## config.mk

```make
export PLATFORM = ihp-sg13g2
export DESIGN_NAME = breakout_game_ctrl
export DESIGN_NICKNAME = d
export VERILOG_FILES = /design/src/rtl/breakout_game_ctrl.sv
export SDC_FILE = /design/constraint.sdc
export NUM_CORES = 1
export LEC_CHECK = 0
export ABC_AREA = 0
export BUFFER_PORTS_ARGS = -buffer_cell sg13g2_buf_2
export CORE_UTILIZATION = 45
export CTS_BUF_LIST = sg13g2_buf_16
export CTS_CLUSTER_DIAMETER = 200
export DETAILED_ROUTE_END_ITERATION = 7
export HOLD_SLACK_MARGIN = 0.1
export PLACE_DENSITY_LB_ADDON = 0.12
export SLEW_MARGIN = 20
export SYNTH_ARGS = -nofsm -noshare
export SYNTH_HDL_FRONTEND = slang
export SYNTH_SLANG_ARGS = --single-unit
```

## constraint.sdc

```tcl
create_clock -name clk -period 2.9 [get_ports clk]
set_clock_uncertainty 0.05 [all_clocks]
set_input_delay 0.58 -clock clk [delete_from_list [all_inputs] [get_ports clk]]
set_output_delay 0.58 -clock clk [all_outputs]
set_load 0.03 [all_outputs]
```

## src/rtl/breakout_game_ctrl.sv

```systemverilog
// Breakout game sequencer: frame timing, start debounce, serve/play/miss
// flow, lives bookkeeping and a saturating 4-digit BCD score.
module breakout_game_ctrl #(
    parameter int LIVES           = 3,
    parameter int SERVE_FRAMES    = 60,
    parameter int POINTS          = 1,
    parameter int DEBOUNCE_CYCLES = 500000
) (
    input  logic        clk,
    input  logic        rst,
    input  logic        vsync,
    input  logic        start_n,
    input  logic        ball_lost,
    input  logic        brick_hit,
    input  logic        all_bricks_gone,
    output logic        game_run,
    output logic        ball_reset,
    output logic        bricks_reset,
    output logic        frame_tick,
    output logic [1:0]  lives,
    output logic [15:0] score,
    output logic [2:0]  state,
    output logic        win,
    output logic        lose
);

    typedef enum logic [2:0] {
        IDLE     = 3'd0,
        SERVE    = 3'd1,
        PLAY     = 3'd2,
        MISS     = 3'd3,
        WIN      = 3'd4,
        GAMEOVER = 3'd5
    } state_t;

    localparam int DW = $clog2(DEBOUNCE_CYCLES + 1);

    logic          vs_s1, vs_s2, vs_d;
    logic          st_s1, st_s2;
    logic [DW-1:0] deb_cnt;
    logic          deb_fired;
    logic          press;
    logic          bl_d;
    logic          loss;

    state_t        state_q, state_d;
    logic [1:0]    lives_d;
    logic [15:0]   score_d;
    logic [7:0]    serve_cnt, serve_cnt_d;
    logic          ball_reset_d, bricks_reset_d;

    // Saturating BCD increment by POINTS; a carry out of digit 3 pins the score at 9999.
    function automatic logic [15:0] bcd_add(input logic [15:0] a);
        logic [15:0] r;
        logic [4:0]  d;
        logic        c;
        r = '0;
        c = 1'b0;
        for (int i = 0; i < 4; i++) begin
            d = {1'b0, a[4*i +: 4]} + ((i == 0) ? 5'(POINTS) : 5'd0) + {4'd0, c};
            if (d > 5'd9) begin
                r[4*i +: 4] = 4'(d - 5'd10);
                c = 1'b1;
            end else begin
                r[4*i +: 4] = d[3:0];
                c = 1'b0;
            end
        end
        return c ? 16'h9999 : r;
    endfunction

    // Bring vsync into the clock domain and remember the previous synchronized level.
    // NOTE: sequential state uses non-blocking assignments so every flop samples pre-edge values.
    always_ff @(posedge clk or negedge rst) begin
        if (!rst) begin
            vs_s1 <= 1'b0;
            vs_s2 <= 1'b0;
            vs_d  <= 1'b0;
        end else begin
            vs_s1 <= vsync;
            vs_s2 <= vs_s1;
            vs_d  <= vs_s2;
        end
    end

    assign frame_tick = vs_d & ~vs_s2;

    // Synchronize the start key and raise one press pulse per debounced low period.
    always_ff @(posedge clk or negedge rst) begin
        if (!rst) begin
            st_s1     <= 1'b0;
            st_s2     <= 1'b0;
            deb_cnt   <= '0;
            deb_fired <= 1'b0;
            press     <= 1'b0;
        end else begin
            st_s1 <= start_n;
            st_s2 <= st_s1;
            press <= 1'b0;
            if (st_s2) begin
                deb_cnt   <= '0;
                deb_fired <= 1'b0;
            end else if (!deb_fired) begin
                if (deb_cnt == DW'(DEBOUNCE_CYCLES - 1)) begin
                    press     <= 1'b1;
                    deb_fired <= 1'b1;
                    deb_cnt   <= '0;
                end else begin
                    deb_cnt <= deb_cnt + 1'b1;
                end
            end
        end
    end

    // Track ball_lost so only its rising edge counts as a loss.
    always_ff @(posedge clk or negedge rst) begin
        if (!rst) bl_d <= 1'b0;
        else      bl_d <= ball_lost;
    end

    assign loss = ball_lost & ~bl_d;

    // Next-state, lives, score and serve-counter decisions.
    // NOTE: every signal gets a default first so no path leaves a latch behind.
    always_comb begin
        state_d        = state_q;
        lives_d        = lives;
        score_d        = score;
        serve_cnt_d    = serve_cnt;
        ball_reset_d   = 1'b0;
        bricks_reset_d = 1'b0;
        case (state_q)
            IDLE, WIN, GAMEOVER: begin
                if (press) begin
                    ball_reset_d   = 1'b1;
                    bricks_reset_d = 1'b1;
                    lives_d        = 2'(LIVES);
                    score_d        = '0;
                    serve_cnt_d    = '0;
                    state_d        = SERVE;
                end
            end
            SERVE: begin
                if (frame_tick) begin
                    if (serve_cnt == 8'(SERVE_FRAMES - 1)) begin
                        serve_cnt_d = '0;
                        state_d     = PLAY;
                    end else begin
                        serve_cnt_d = serve_cnt + 1'b1;
                    end
                end
            end
            PLAY: begin
                if (brick_hit) score_d = bcd_add(score);
                if (all_bricks_gone) state_d = WIN;
                else if (loss)       state_d = MISS;
            end
            MISS: begin
                if (lives == 2'd1) begin
                    lives_d = 2'd0;
                    state_d = GAMEOVER;
                end else begin
                    lives_d      = lives - 1'b1;
                    ball_reset_d = 1'b1;
                    serve_cnt_d  = '0;
                    state_d      = SERVE;
                end
            end
            default: state_d = IDLE;
        endcase
    end

    // Game state register; status outputs are registered from the next state.
    always_ff @(posedge clk or negedge rst) begin
        if (!rst) begin
            state_q      <= IDLE;
            lives        <= 2'(LIVES);
            score        <= '0;
            serve_cnt    <= '0;
            ball_reset   <= 1'b0;
            bricks_reset <= 1'b0;
            game_run     <= 1'b0;
            win          <= 1'b0;
            lose         <= 1'b0;
        end else begin
            state_q      <= state_d;
            lives        <= lives_d;
            score        <= score_d;
            serve_cnt    <= serve_cnt_d;
            ball_reset   <= ball_reset_d;
            bricks_reset <= bricks_reset_d;
            game_run     <= (state_d == PLAY);
            win          <= (state_d == WIN);
            lose         <= (state_d == GAMEOVER);
        end
    end

    assign state = state_q;

endmodule

```

# ---- Word-level counts from Yosys, hierarchy flattened
# Index checks and enable logic that the tools add are counted.
dict set report totals {
  out_inout_bits 27
  ff_bits 61
  elab_cells 108
}
dict set report classes {
  addsub 11
  eq_ne 16
  mux 47
  n_lt_le_gt_ge 4
  bitwise 4
  reduce_logical 8
}
# op count
set op_table {}
lappend op_table {{2-to-1 mux 19 bit} 3}
lappend op_table {{2-to-1 mux 16 bit} 3}
lappend op_table {{2-to-1 mux 8 bit} 4}
lappend op_table {{one-hot mux 16 bit (2 select lines)} 1}
lappend op_table {{one-hot mux 8 bit (3 select lines)} 1}
lappend op_table {{greater-than comparator 5 x 4 -> 1 bit (second input constant)} 4}
lappend op_table {{2-to-1 mux 1 bit} 20}
lappend op_table {{adder 19 x 1 -> 19 bit (second input constant)} 1}
lappend op_table {{equality test 19 bit (second input constant)} 1}
lappend op_table {{2-to-1 mux 3 bit} 6}
lappend op_table {{2-to-1 mux 4 bit} 4}
lappend op_table {{subtractor 4 bit (second input constant)} 4}
lappend op_table {{adder 4 x 1 -> 5 bit} 3}
lappend op_table {{equality test 3 bit (second input constant)} 4}
lappend op_table {{one-hot mux 3 bit (4 select lines)} 1}
lappend op_table {{!= test 2 bit (second input constant)} 5}
lappend op_table {{equality test 3 x 2 -> 1 bit (second input constant)} 3}
lappend op_table {{adder 8 x 1 -> 8 bit (second input constant)} 1}
lappend op_table {{equality test 8 x 6 -> 1 bit (second input constant)} 1}
lappend op_table {{adder 4 x 1 -> 5 bit (second input constant)} 1}
lappend op_table {{2-to-1 mux 2 bit} 2}
lappend op_table {{one-hot mux 2 bit (2 select lines)} 1}
lappend op_table {{AND reduction 4 bit} 1}
lappend op_table {{nonzero test 2 bit} 2}
lappend op_table {{other kinds (11)} 13}

# ---- Logic depth before layout (Yosys ltp)
# Gate-level depths: netlist of the first run.
dict set report depth {
  word_depth 23
  ltp_mapped 7
  ltp_nobuf 7
}

# ---- Least setup slack after synthesis of the first run
# OpenSTA, ideal clock, no wires.
dict set report synth_timing {
  path_kind {register to register}
  from {register score[2]}
  to {register score[2]}
  slack_ns 1.502
  synth_period_minus_slack_ns 1.398
  required_time_ns 2.732
  n_path_buf 1
  setup_time_ns 0.118
  stages_incl_launch_ff 8
  arrival_ns 1.230
  path_cell_list {dfrbpq_1 -> or3_1 -> a221oi_1 -> o21ai_1 -> buf_4 -> nand2b_2 -> nor3_2 -> a21o_1}
}
dict set report synth_between {
  elab_chain_cells 23
  elab_cells_between_ends 25
  cone_classes {add/sub: 5; order compare: 4; mux: 16}
}
# item line
set synth_rtl {}
lappend synth_rtl {{start: declaration} 21} ;# output logic [15:0] score,
lappend synth_rtl {{start signal: assignment} 188} ;# score <= score_d;
lappend synth_rtl {{adder 4 x 1 -> 5 bit (*)} 60} ;# d = {1'b0, a[4*i +: 4]} + ((i == 0) ? 5'(POINTS) : 5'd0) + {4'd0, c};
lappend synth_rtl {{greater-than comparator 5 x 4 -> 1 bit} 61} ;# if (d > 5'd9) begin
lappend synth_rtl {{2-to-1 mux 1 bit} 61}
lappend synth_rtl {{2-to-1 mux 1 bit} 154} ;# if (brick_hit) score_d = bcd_add(score);
lappend synth_rtl {{2-to-1 mux 1 bit} 132} ;# case (state_q)
lappend synth_rtl {{adder 4 x 1 -> 5 bit} 60}
lappend synth_rtl {{greater-than comparator 5 x 4 -> 1 bit} 61}
lappend synth_rtl {{2-to-1 mux 1 bit} 61}
lappend synth_rtl {{[... 7 more ...]} -}
lappend synth_rtl {{adder 4 x 1 -> 5 bit} 60}
lappend synth_rtl {{greater-than comparator 5 x 4 -> 1 bit} 61}
lappend synth_rtl {{2-to-1 mux 1 bit} 61}
lappend synth_rtl {{2-to-1 mux 1 bit} 154}
lappend synth_rtl {{2-to-1 mux 1 bit} 132}
lappend synth_rtl {{2-to-1 mux 16 bit (*)} 69} ;# return c ? 16'h9999 : r;
lappend synth_rtl {{2-to-1 mux 16 bit (*)} 154}
lappend synth_rtl {{one-hot mux 16 bit (2 select lines) (*)} 132}
# Every way passes the cells marked *; elsewhere a longest branch is shown, timed or not. The select of a mux whose other input is x is not followed.
# A chain may end at the register's enable or synchronous reset.

# ---- Worst setup path after layout of the first run
# Same ends and word-level chain as after synthesis.

==> flow_metrics.tcl, run 1 <==
set metrics [dict create \
    synthDistinctLibCells 34 \
    p_total_mw 2.37 \
    ys_ff_latch 61 \
    numCtsBuffers 17 \
    reg2reg_setup_slack_ns 1.26 \
    crit_required_ns 2.95 \
    min_from "vs_s2" \
    endpoint_kind "flip-flop" \
    yosysWarnings 1 \
    std_cell_rows 29 \
    ctsHoldBuffers 0 \
    final_nets 420 \
    taps 0 \
    critPathArrivalTime_ns 1.69 \
    worst_path_largest_cell_delay_ns 0.30 \
    final_common_cell "dfrbpq_1" \
    syn_nets 357 \
    cts_tree "done" \
    routed-wl-metal3_um 3820 \
    grt_overflow 0 \
    multi_input_area_mm2 0.00256 \
    drv_fanout 1 \
    min_period_ns 1.64 \
    initial_core_util 0.466 \
    leakage_nw 384 \
    hpwl_um 7210 \
    crit_chain "or3_1 > a221oi_1 > o21ai_1 > nand2b_2 > nor3_2 > a21o_1" \
    gp_congestion 0.459 \
    p_per_area_mw_per_mm2 345 \
    grt_usage 0.0653 \
    clkTransAtPathRegs_ns 0.02 \
    whs_path_depth 0 \
    wirelength_um 9690 \
    critical_path_class "reg2reg" \
    grt_max_degree 17 \
    fillCellCount 666 \
    status "finished, violations left" \
    clk_latency_ns 0.22 \
    dpl.cell_count 394 \
    wl_per_cell_um 23.4 \
    post_drt_via_cell_ratio 6.28 \
    dr_wl_metal4_um 197 \
    tightest_slew_ns 0.397 \
    setup_tns_ns 0 \
    cts_resized 0 \
    grt_first_pass_wirelength_um 16200 \
    syn2layout_area_growth_pct 20.1 \
    coreArea_mm2 0.0123 \
    ant_nets 0 \
    maxClockFrequency_ghz 0.611 \
    layout_common_cells "dfrbpq_1, nor2_1, o21ai_1" \
    slew_headroom 0.842 \
    cts_max_level 4 \
    min_period_over_period 0.565 \
    die_h_um 148 \
    rsz0062_at_grt "no" \
    syn_inst 350 \
    synth.yosys.seq_area_share 0.521 \
    clock_sinks 61 \
    r2r-start "score[2]" \
    fin_cells 414 \
    vias 2601 \
    cp_max_fo 8 \
    top_level_ports 34 \
    peakVddDrop_mv 4.19 \
    drtIter0Drc 184 \
    synth_area_mm2 0.00573 \
    dpl_cell_area_mm2 0.00609 \
    syn_avg_cell_area_um2 16.4 \
    slowest_stage "o21ai_1" \
    hold_path_class "reg2reg" \
    port_buffers 33 \
    violations "fanout limit" \
    r2r-end "score[2]" \
    synth_ff_type "dfrbpq_1" \
    post-cts-setup-buffers 0 \
    design_area_mm2 0.00688 \
    holdPathEnd "vs_d" \
    cts_buffer_depth 2 \
    register_area_mm2 0.00299 \
    drt_drc_violations_left 0 \
    antenna_found_initial 0 \
    dr.pass1.iters 4 \
    setup_viol 0 \
    dieWidth_um 148 \
    start_kind "flip-flop" \
    reg2regPathDepth 6 \
    drive_gt1_frac 0.138 \
    die-area_mm2 0.0219 \
    first_global_vias 2670 \
    maxCapViolCount 0 \
    clockRootBuffer "buf_16" \
    slew_viol_final 0 \
    diodes 0 \
    wl_metal2_um 5670 \
    hold_viol 0 \
]
synth_stat cells (all sizes together) (10+ instances only):
library cell	n	area (um^2)
o21ai	34	308
nor3	16	160
a21oi	20	181
nand2	28	207
xor2	10	145
nand3	11	99.8
inv	22	120
nor2	38	279
and2	13	118
nand2b	12	114
dfrbpq	61	2990
nor2b	13	118
sequential cells by signal, summed over array words and instances, names as in the netlist:
register      count
vs_d              1
deb_fired         1
st_s1             1
ball_reset        1
score            16
st_s2             1
win               1
bl_d              1
lives             2
press             1
vs_s2             1
serve_cnt         8
game_run          1
state             3
vs_s1             1
lose              1
bricks_reset      1
deb_cnt          19
metrics by stage:
step | hold slack, ns | setup slack (ns) | utilization
2_1_floorplan | 0.134 | 1.50 | -
3_3_place_gp | 0.134 | 1.33 | 0.495
3_5_place_dp | 0.136 | 1.26 | 0.495
4_1_cts | 0.145 | 1.26 | 0.559
5_1_grt | 0.117 | 1.15 | 0.559
6_report | 0.139 | 1.26 | 0.559
cell families after synthesis:
group | count (synthesis) | share of synthesized area
and+or+nand+nor | 167 | 0.266
AOI/OAI and AO/OA | 73 | 0.127
DFF | 61 | 0.521
buffers and inverters | 29 | 0.0326
xor gates and xnor gates | 15 | 0.0380
muxes | 5 | 0.0158
metal layers:
layer,up-vias,GRT usage,share of wire
Metal1,1391,-,-
Metal5,-,0,0
Metal3,47,0.0935,0.39
Metal4,0,0.000211,0.020
Metal2,1163,0.177,0.59
how the worst max path moves through the flow:
stage,endpoint,cells past startpoint,slack [ns],from
after floorplan,score[2],7,1.50,score[2]
after global placement,score[2],6,1.33,brick_hit
after detailed placement,score[2],6,1.26,score[2]
after CTS,score[2],6,1.26,score[2]
after global routing,score[2],6,1.15,score[2]
final,score[2],6,1.26,score[2]
worst max-delay path, delay by kind of cell, from the launching register on:
kind	cells	cell delay [ns]
AO/OA/AOI/OAI	3	0.66
flip-flops	1	0.23
AND/OR/NAND/NOR	3	0.57
final cells by class:
class,count,area share
sequential,61,0.434
clock inverter,3,0.00237
clock buffer,17,0.112
inverter,22,0.0174
timing repair buffer,51,0.0625
multi-input combinational,260,0.371
where the power goes:
group	internal (mW)	switching (mW)	total (mW)
combinational	0.0245	0.0376	0.0621
sequential	1.15	0.0146	1.16
clock	0.846	0.304	1.15
Power figures use the tool's default switching activity.
==> inputs of run 2 (changes only) <==
--- a/config.mk
+++ b/config.mk
@@ -5,7 +5,7 @@
 export SDC_FILE = /design/constraint.sdc
 export NUM_CORES = 1
 export LEC_CHECK = 0
-export ABC_AREA = 0
+export ABC_AREA = 1
 export BUFFER_PORTS_ARGS = -buffer_cell sg13g2_buf_2
 export CORE_UTILIZATION = 45
 export CTS_BUF_LIST = sg13g2_buf_16
==> constraint.sdc (replaced) <==
create_clock -name clk -period 1.4 [get_ports clk]
set_clock_uncertainty 0.05 [all_clocks]
set_input_delay 0.28 -clock clk [delete_from_list [all_inputs] [get_ports clk]]
set_output_delay 0.28 -clock clk [all_outputs]
set_load 0.03 [all_outputs]
==> run 2 against run 1 <==
The run ends with fanout limit, setup timing unresolved. Final area up 11%. Register-to-register slack worse by 1.4 ns. Clock-buffer cell count unchanged. Synthesized cell count rose by 5.7%. Clock power rose by 110%. Critical endpoint is now deb_cnt[18]. Worst setup slack got worse by 1.4 ns. Routed wire length increased by 5.0%. First-iteration DRC count fell by 5.4%. Largest cell class unchanged. Final cell count grew 28%. Via count increased by 10%. Global-route usage increased by 0.30 points. Flip-flop and latch count is the same.
==> flow_metrics.tcl, run 2 <==
set metrics [dict create \
    wl_metal2_um 5630 \
    drtIter0Drc 174 \
    ys_ff_latch 61 \
    p_per_area_mw_per_mm2 643 \
    wirelength_um 10200 \
    vias 2865 \
    post_drt_via_cell_ratio 5.41 \
    synth.yosys.seq_area_share 0.539 \
    largest_reg_flops 19 \
    cts_buffer_depth 2 \
    crit_required_ns 1.44 \
    numCtsBuffers 17 \
    syn_avg_cell_area_um2 15.0 \
    taps 0 \
    start_kind "flip-flop" \
    endpoint_kind "flip-flop" \
    syn2layout_area_growth_pct 37.6 \
    routed-wl-metal3_um 4290 \
    synth_top_area_cell "dfrbpq_1" \
    diodes 0 \
    dpl.cell_count 475 \
    cts_tree "done" \
    min_from "st_s1" \
    leakage_nw 306 \
    drt_drc_violations_left 0 \
    grt_usage 0.0683 \
    clockRootBuffer "buf_16" \
    synthTopCellsByArea "dfrbpq_1, nand2_1, inv_1, nand3_1, nor2_1" \
    slew_headroom 0.906 \
    initial_core_util 0.474 \
    p_total_mw 4.91 \
    coreArea_mm2 0.0117 \
    slew_viol_final 0 \
    design_area_mm2 0.00763 \
    synth_commonest_cells "nand2_1, dfrbpq_1, inv_1" \
    regMostFlops "deb_cnt" \
    cts_max_level 4 \
    antenna_found_initial 0 \
    critPathArrivalTime_ns 1.59 \
    yosysWarnings 1 \
    setup_tns_ns -2.41 \
    final_util 0.653 \
    dpl_cell_area_mm2 0.00644 \
    dp_slack_ns -0.109 \
    dr.pass1.iters 4 \
    status "finished, violations left" \
    clk_latency_ns 0.21 \
    tightest_slew_ns 0.236 \
    peakVddDrop_mv 8.10 \
    setup_viol 21 \
    top_level_ports 34 \
    final_nets 524 \
    synth_area_mm2 0.00554 \
    rsz0062_at_grt "yes" \
    hpwl_um 7230 \
    timing.final.ws_setup_ns -0.144 \
    drv_fanout 1 \
    netlist.area_leader.share 0.539 \
    first_global_vias 2937 \
    gp_congestion 0.463 \
    maxCapViolCount 0 \
    r2r-start "deb_cnt[1]" \
    reg_top3 "deb_cnt (19), score (16), serve_cnt (8)" \
    syn_nets 377 \
    maxUsedRoutingLayer "Metal5" \
    timing.hold.ws_ns 0.144 \
    final_common_cell "buf_1" \
    fin_cells 530 \
    violations "fanout limit, setup timing" \
    clkTransAtPathRegs_ns 0.02 \
    syn_inst 370 \
    wl_per_cell_um 19.2 \
    clock_sinks 61 \
    grt_max_degree 17 \
    yosysMostFrequentCell "nand2_1" \
    dr_wl_metal4_um 241 \
    cp_max_fo 2 \
    die_h_um 146 \
    hold_viol 0 \
    maxClockFrequency_ghz 0.648 \
    dieWidth_um 146 \
    die-area_mm2 0.0213 \
    drive_gt1_frac 0.251 \
    synth_ff_type "dfrbpq_1" \
    min_period_ns 1.54 \
    std_cell_rows 28 \
    grt_first_pass_wirelength_um 16800 \
    synthDistinctLibCells 26 \
    critical_path_class "reg2reg" \
    cp-startpoint "deb_cnt[1]" \
    grt_overflow 0 \
    layout_common_cells "buf_1, inv_1, nand2_1" \
    hold_path_class "reg2reg" \
    port_buffers 33 \
    min_period_over_period 1.10 \
    ant_nets 0 \
]
## run 2: changes by cell type after synthesis, sizes merged, moves of 7 or more
| cell | previous run | this run |
|---|---|---|
| o21ai | 34 | 20 |
| inv | 22 | 55 |
| nand2 | 28 | 92 |
| nand2b | 12 | 4 |
| a21oi | 20 | 12 |
| and2 | 13 | 2 |
| xor2 | 10 | 3 |
| nand3 | 11 | 31 |
## run 2: final cells by class
class                      count  area [um^2]
fill                         592         4060
clock inverter                15         81.6
clock buffer                  17          771
timing repair buffer         133         1100
inverter                      55          318
multi-input combinational    249         2350
sequential                    61         3000
## run 2: what timing repair did
action | CTS | global route
cloned | 0 | 0
setup endpoints to repair | 20 | 29
setup buffers | 17 | 17
hold buffers | 3 | 0
resized for setup | 9 | 31
pin swaps | 6 | 27
hold endpoints to repair | 3 | 0
## run 2: final timing paths
kind,end,slack [ns],cells after the start
setup / recovery,deb_cnt[18],-0.14,14
hold / removal,st_s2,0.14,0
setup reg to reg,deb_cnt[18],-0.14,14
hold reg to reg,st_s2,0.14,0
max in group asynchronous,deb_cnt[12],0.63,3
min in group asynchronous,st_s1,0.24,1
## run 2: worst max-delay path: stages (launching register included)
cell      delay (ns)
dfrbpq_1        0.18
nand3_1         0.13
nor3_2          0.13
nand2_2         0.07
nor2_2          0.06
nand3_1         0.09
buf_1           0.09
nor3_2          0.10
nand2_2         0.07
nor2_2          0.07
inv_2           0.04
nor3_2          0.08
nand3_1         0.11
o21ai_1         0.12
nor2b_1         0.05
## run 2: where the power goes
part | total (mW) | internal [mW] | switching, mW
combinational | 0.0659 | 0.0246 | 0.0412
sequential | 2.37 | 2.36 | 0.00463
clock | 2.47 | 1.78 | 0.691
## run 2: per-layer routing
metal / up-vias / track usage
Metal5: - / 0
Metal1: 1549 / -
Metal3: 54 / 0.104
Metal4: 2 / 0
Metal2: 1260 / 0.179
## run 2: kinds of logic (layout without fill, tap and decap cells)
kind of cell | after synthesis | after routing | synth area share
compound gates | 41 | 41 | 0.0736
flops | 61 | 61 | 0.539
xor+xnor | 6 | 6 | 0.0157
simple gates | 202 | 202 | 0.308
buf+inv | 60 | 220 | 0.0638
==> inputs of run 3 (changes only) <==
==> constraint.sdc (replaced) <==
create_clock -name clk -period 1.4 [get_ports clk]
set_clock_uncertainty 0.05 [all_clocks]
set_input_delay 0.28 -clock clk [delete_from_list [all_inputs] [get_ports clk]]
set_output_delay 0.28 -clock clk [all_outputs]
set_load 0.01 [all_outputs]
==> run 3 against run 2 <==
The flow still finishes with violations (fanout limit, setup timing). Register-to-register slack lost 0.02 ns. Critical path depth stayed put. Fmax is 1.0% lower. Routed wire length grew 6.4%. Die area did not move. Critical endpoint is now score[5]. Sequential power about the same. Clock power is essentially flat. Global-route usage grew 0.50 points.
==> flow_metrics.tcl, run 3 (same netlist as run 2, synthesis figures left out) <==
set metrics [dict create \
    status "finished, violations left" \
    violations "fanout limit, setup timing" \
    r2r-start "score[1]" \
    hpwl_um 7490 \
    p_per_area_mw_per_mm2 632 \
    fin_cells 547 \
    reg2reg_setup_slack_ns -0.16 \
    worst_path_largest_cell_delay_ns 0.21 \
    leakage_nw 300 \
    min_period_over_period 1.11 \
    largest_reg_flops 19 \
    min_from "ball_lost" \
    hold_viol 0 \
    cp_max_fo 8 \
    grt_usage 0.0733 \
    syn2layout_area_growth_pct 39.1 \
    numCtsBuffers 17 \
    reg2regPathDepth 14 \
    rsz0062_at_grt "yes" \
    slowest_stage "dfrbpq_2" \
    wl_per_cell_um 19.8 \
    final_common_cell "buf_1" \
    post_drt_via_cell_ratio 5.40 \
    start_kind "flip-flop" \
    maxClockFrequency_ghz 0.641 \
    endpoint_kind "flip-flop" \
    regMostFlops "deb_cnt" \
    cts_max_level 4 \
    die_h_um 146 \
    diodes 0 \
    critical_path_class "reg2reg" \
    holdPathEnd "bl_d" \
    clkTransAtPathRegs_ns 0.02 \
    slew_headroom 0.901 \
    timing.final.ws_setup_ns -0.160 \
    cts_tree "done" \
    dr.pass1.iters 4 \
    min_period_ns 1.56 \
    grt_first_pass_wirelength_um 17800 \
    gp_congestion 0.465 \
    tightest_slew_ns 0.249 \
    peakVddDrop_mv 10.2 \
    hold_path_class "in2reg" \
    dpl_cell_area_mm2 0.00640 \
    drive_gt1_frac 0.225 \
    slew_viol_final 0 \
    die-area_mm2 0.0213 \
    critPathArrivalTime_ns 1.60 \
    drt_drc_violations_left 0 \
    final_nets 543 \
    reg_top3 "deb_cnt (19), score (16), serve_cnt (8)" \
    grt_max_degree 17 \
    setup_viol 22 \
    vias 2955 \
    dieWidth_um 146 \
    timing.hold.ws_ns 0.118 \
    maxCapViolCount 0 \
    crit_required_ns 1.44 \
    drv_fanout 1 \
    clockRootBuffer "buf_16" \
    port_buffers 33 \
    drtIter0Drc 182 \
    taps 0 \
    p_total_mw 4.87 \
    cts_buffer_depth 2 \
    initial_core_util 0.474 \
    dpl.cell_count 474 \
    whs_path_depth 1 \
    ant_nets 0 \
    std_cell_rows 28 \
    crit_chain "nand3_1 > nand2_2 > nand2_2 > nand3_1 > nand3_1 > nand3_1 > nand3_1 > nand3_1 > buf_1 > nand3_1 > nand2_2 > buf_8 > nand3_1 > nand2_1" \
    wirelength_um 10800 \
    first_global_vias 3011 \
    design_area_mm2 0.00771 \
    antenna_found_initial 0 \
    grt_overflow 0 \
    r2r-end "score[5]" \
    coreArea_mm2 0.0117 \
    final_util 0.660 \
    clock_sinks 61 \
    top_level_ports 34 \
    clk_latency_ns 0.21 \
    layout_common_cells "buf_1, nand2_1, inv_1" \
    crit_top_cell "nand3_1" \
]
==> run 3: worst max path at each step <==
| stage | from | end | slack (ns) | cells past startpoint |
|---|---|---|---|---|
| floorplan | score[0] | score[11] | -0.14 | 14 |
| global placement | state[0] | serve_cnt[7] | -0.05 | 17 |
| detailed placement | state[0] | serve_cnt[7] | -0.09 | 17 |
| CTS | deb_cnt[2] | deb_cnt[16] | -0.1 | 14 |
| global route | deb_cnt[0] | deb_cnt[18] | -0.28 | 13 |
| finish | score[1] | score[5] | -0.16 | 14 |
==> run 3: what timing repair did <==
| item | 4_1_cts | 5_1_grt |
|---|---|---|
| gates resized for setup | 25 | 13 |
| pin swaps | 8 | 16 |
| endpoints found under the hold margin | 0 | 2 |
| setup buffers | 45 | 16 |
| setup endpoints to repair | 22 | 39 |
| hold buffers | 0 | 2 |
==> run 3: area by class of cell <==
type                       instances  area, um^2
multi-input combinational        249        2320
timing repair buffer             152        1230
sequential                        61        3000
clock inverter                    13        70.8
clock buffer                      17         771
inverter                          55         312
fill                             594        3980
==> run 3: metrics by stage <==
stage	TNS, ns	setup WS [ns]
5_1_grt	-5.88	-0.282
3_3_place_gp	-0.681	-0.0523
3_5_place_dp	-1.51	-0.0893
4_1_cts	-1.40	-0.0979
6_report	-2.86	-0.160
2_1_floorplan	-1.64	-0.139
==> run 3: layer usage <==
metal,wire length (um),GRT usage
Metal4,350,0
Metal2,6180,0.197
Metal3,4290,0.108
Metal5,0,0
==> run 3: critical path, delay by kind of cell (launching register included) <==
kind | cells | cell delay (ns)
simple gates | 12 | 1.01
flops | 1 | 0.21
buf+inv | 2 | 0.17
==> run 3: power by group <==
group          internal [mW]  switching (mW)
Sequential              2.36         0.00458
Clock                   1.78           0.668
Combinational         0.0209          0.0392
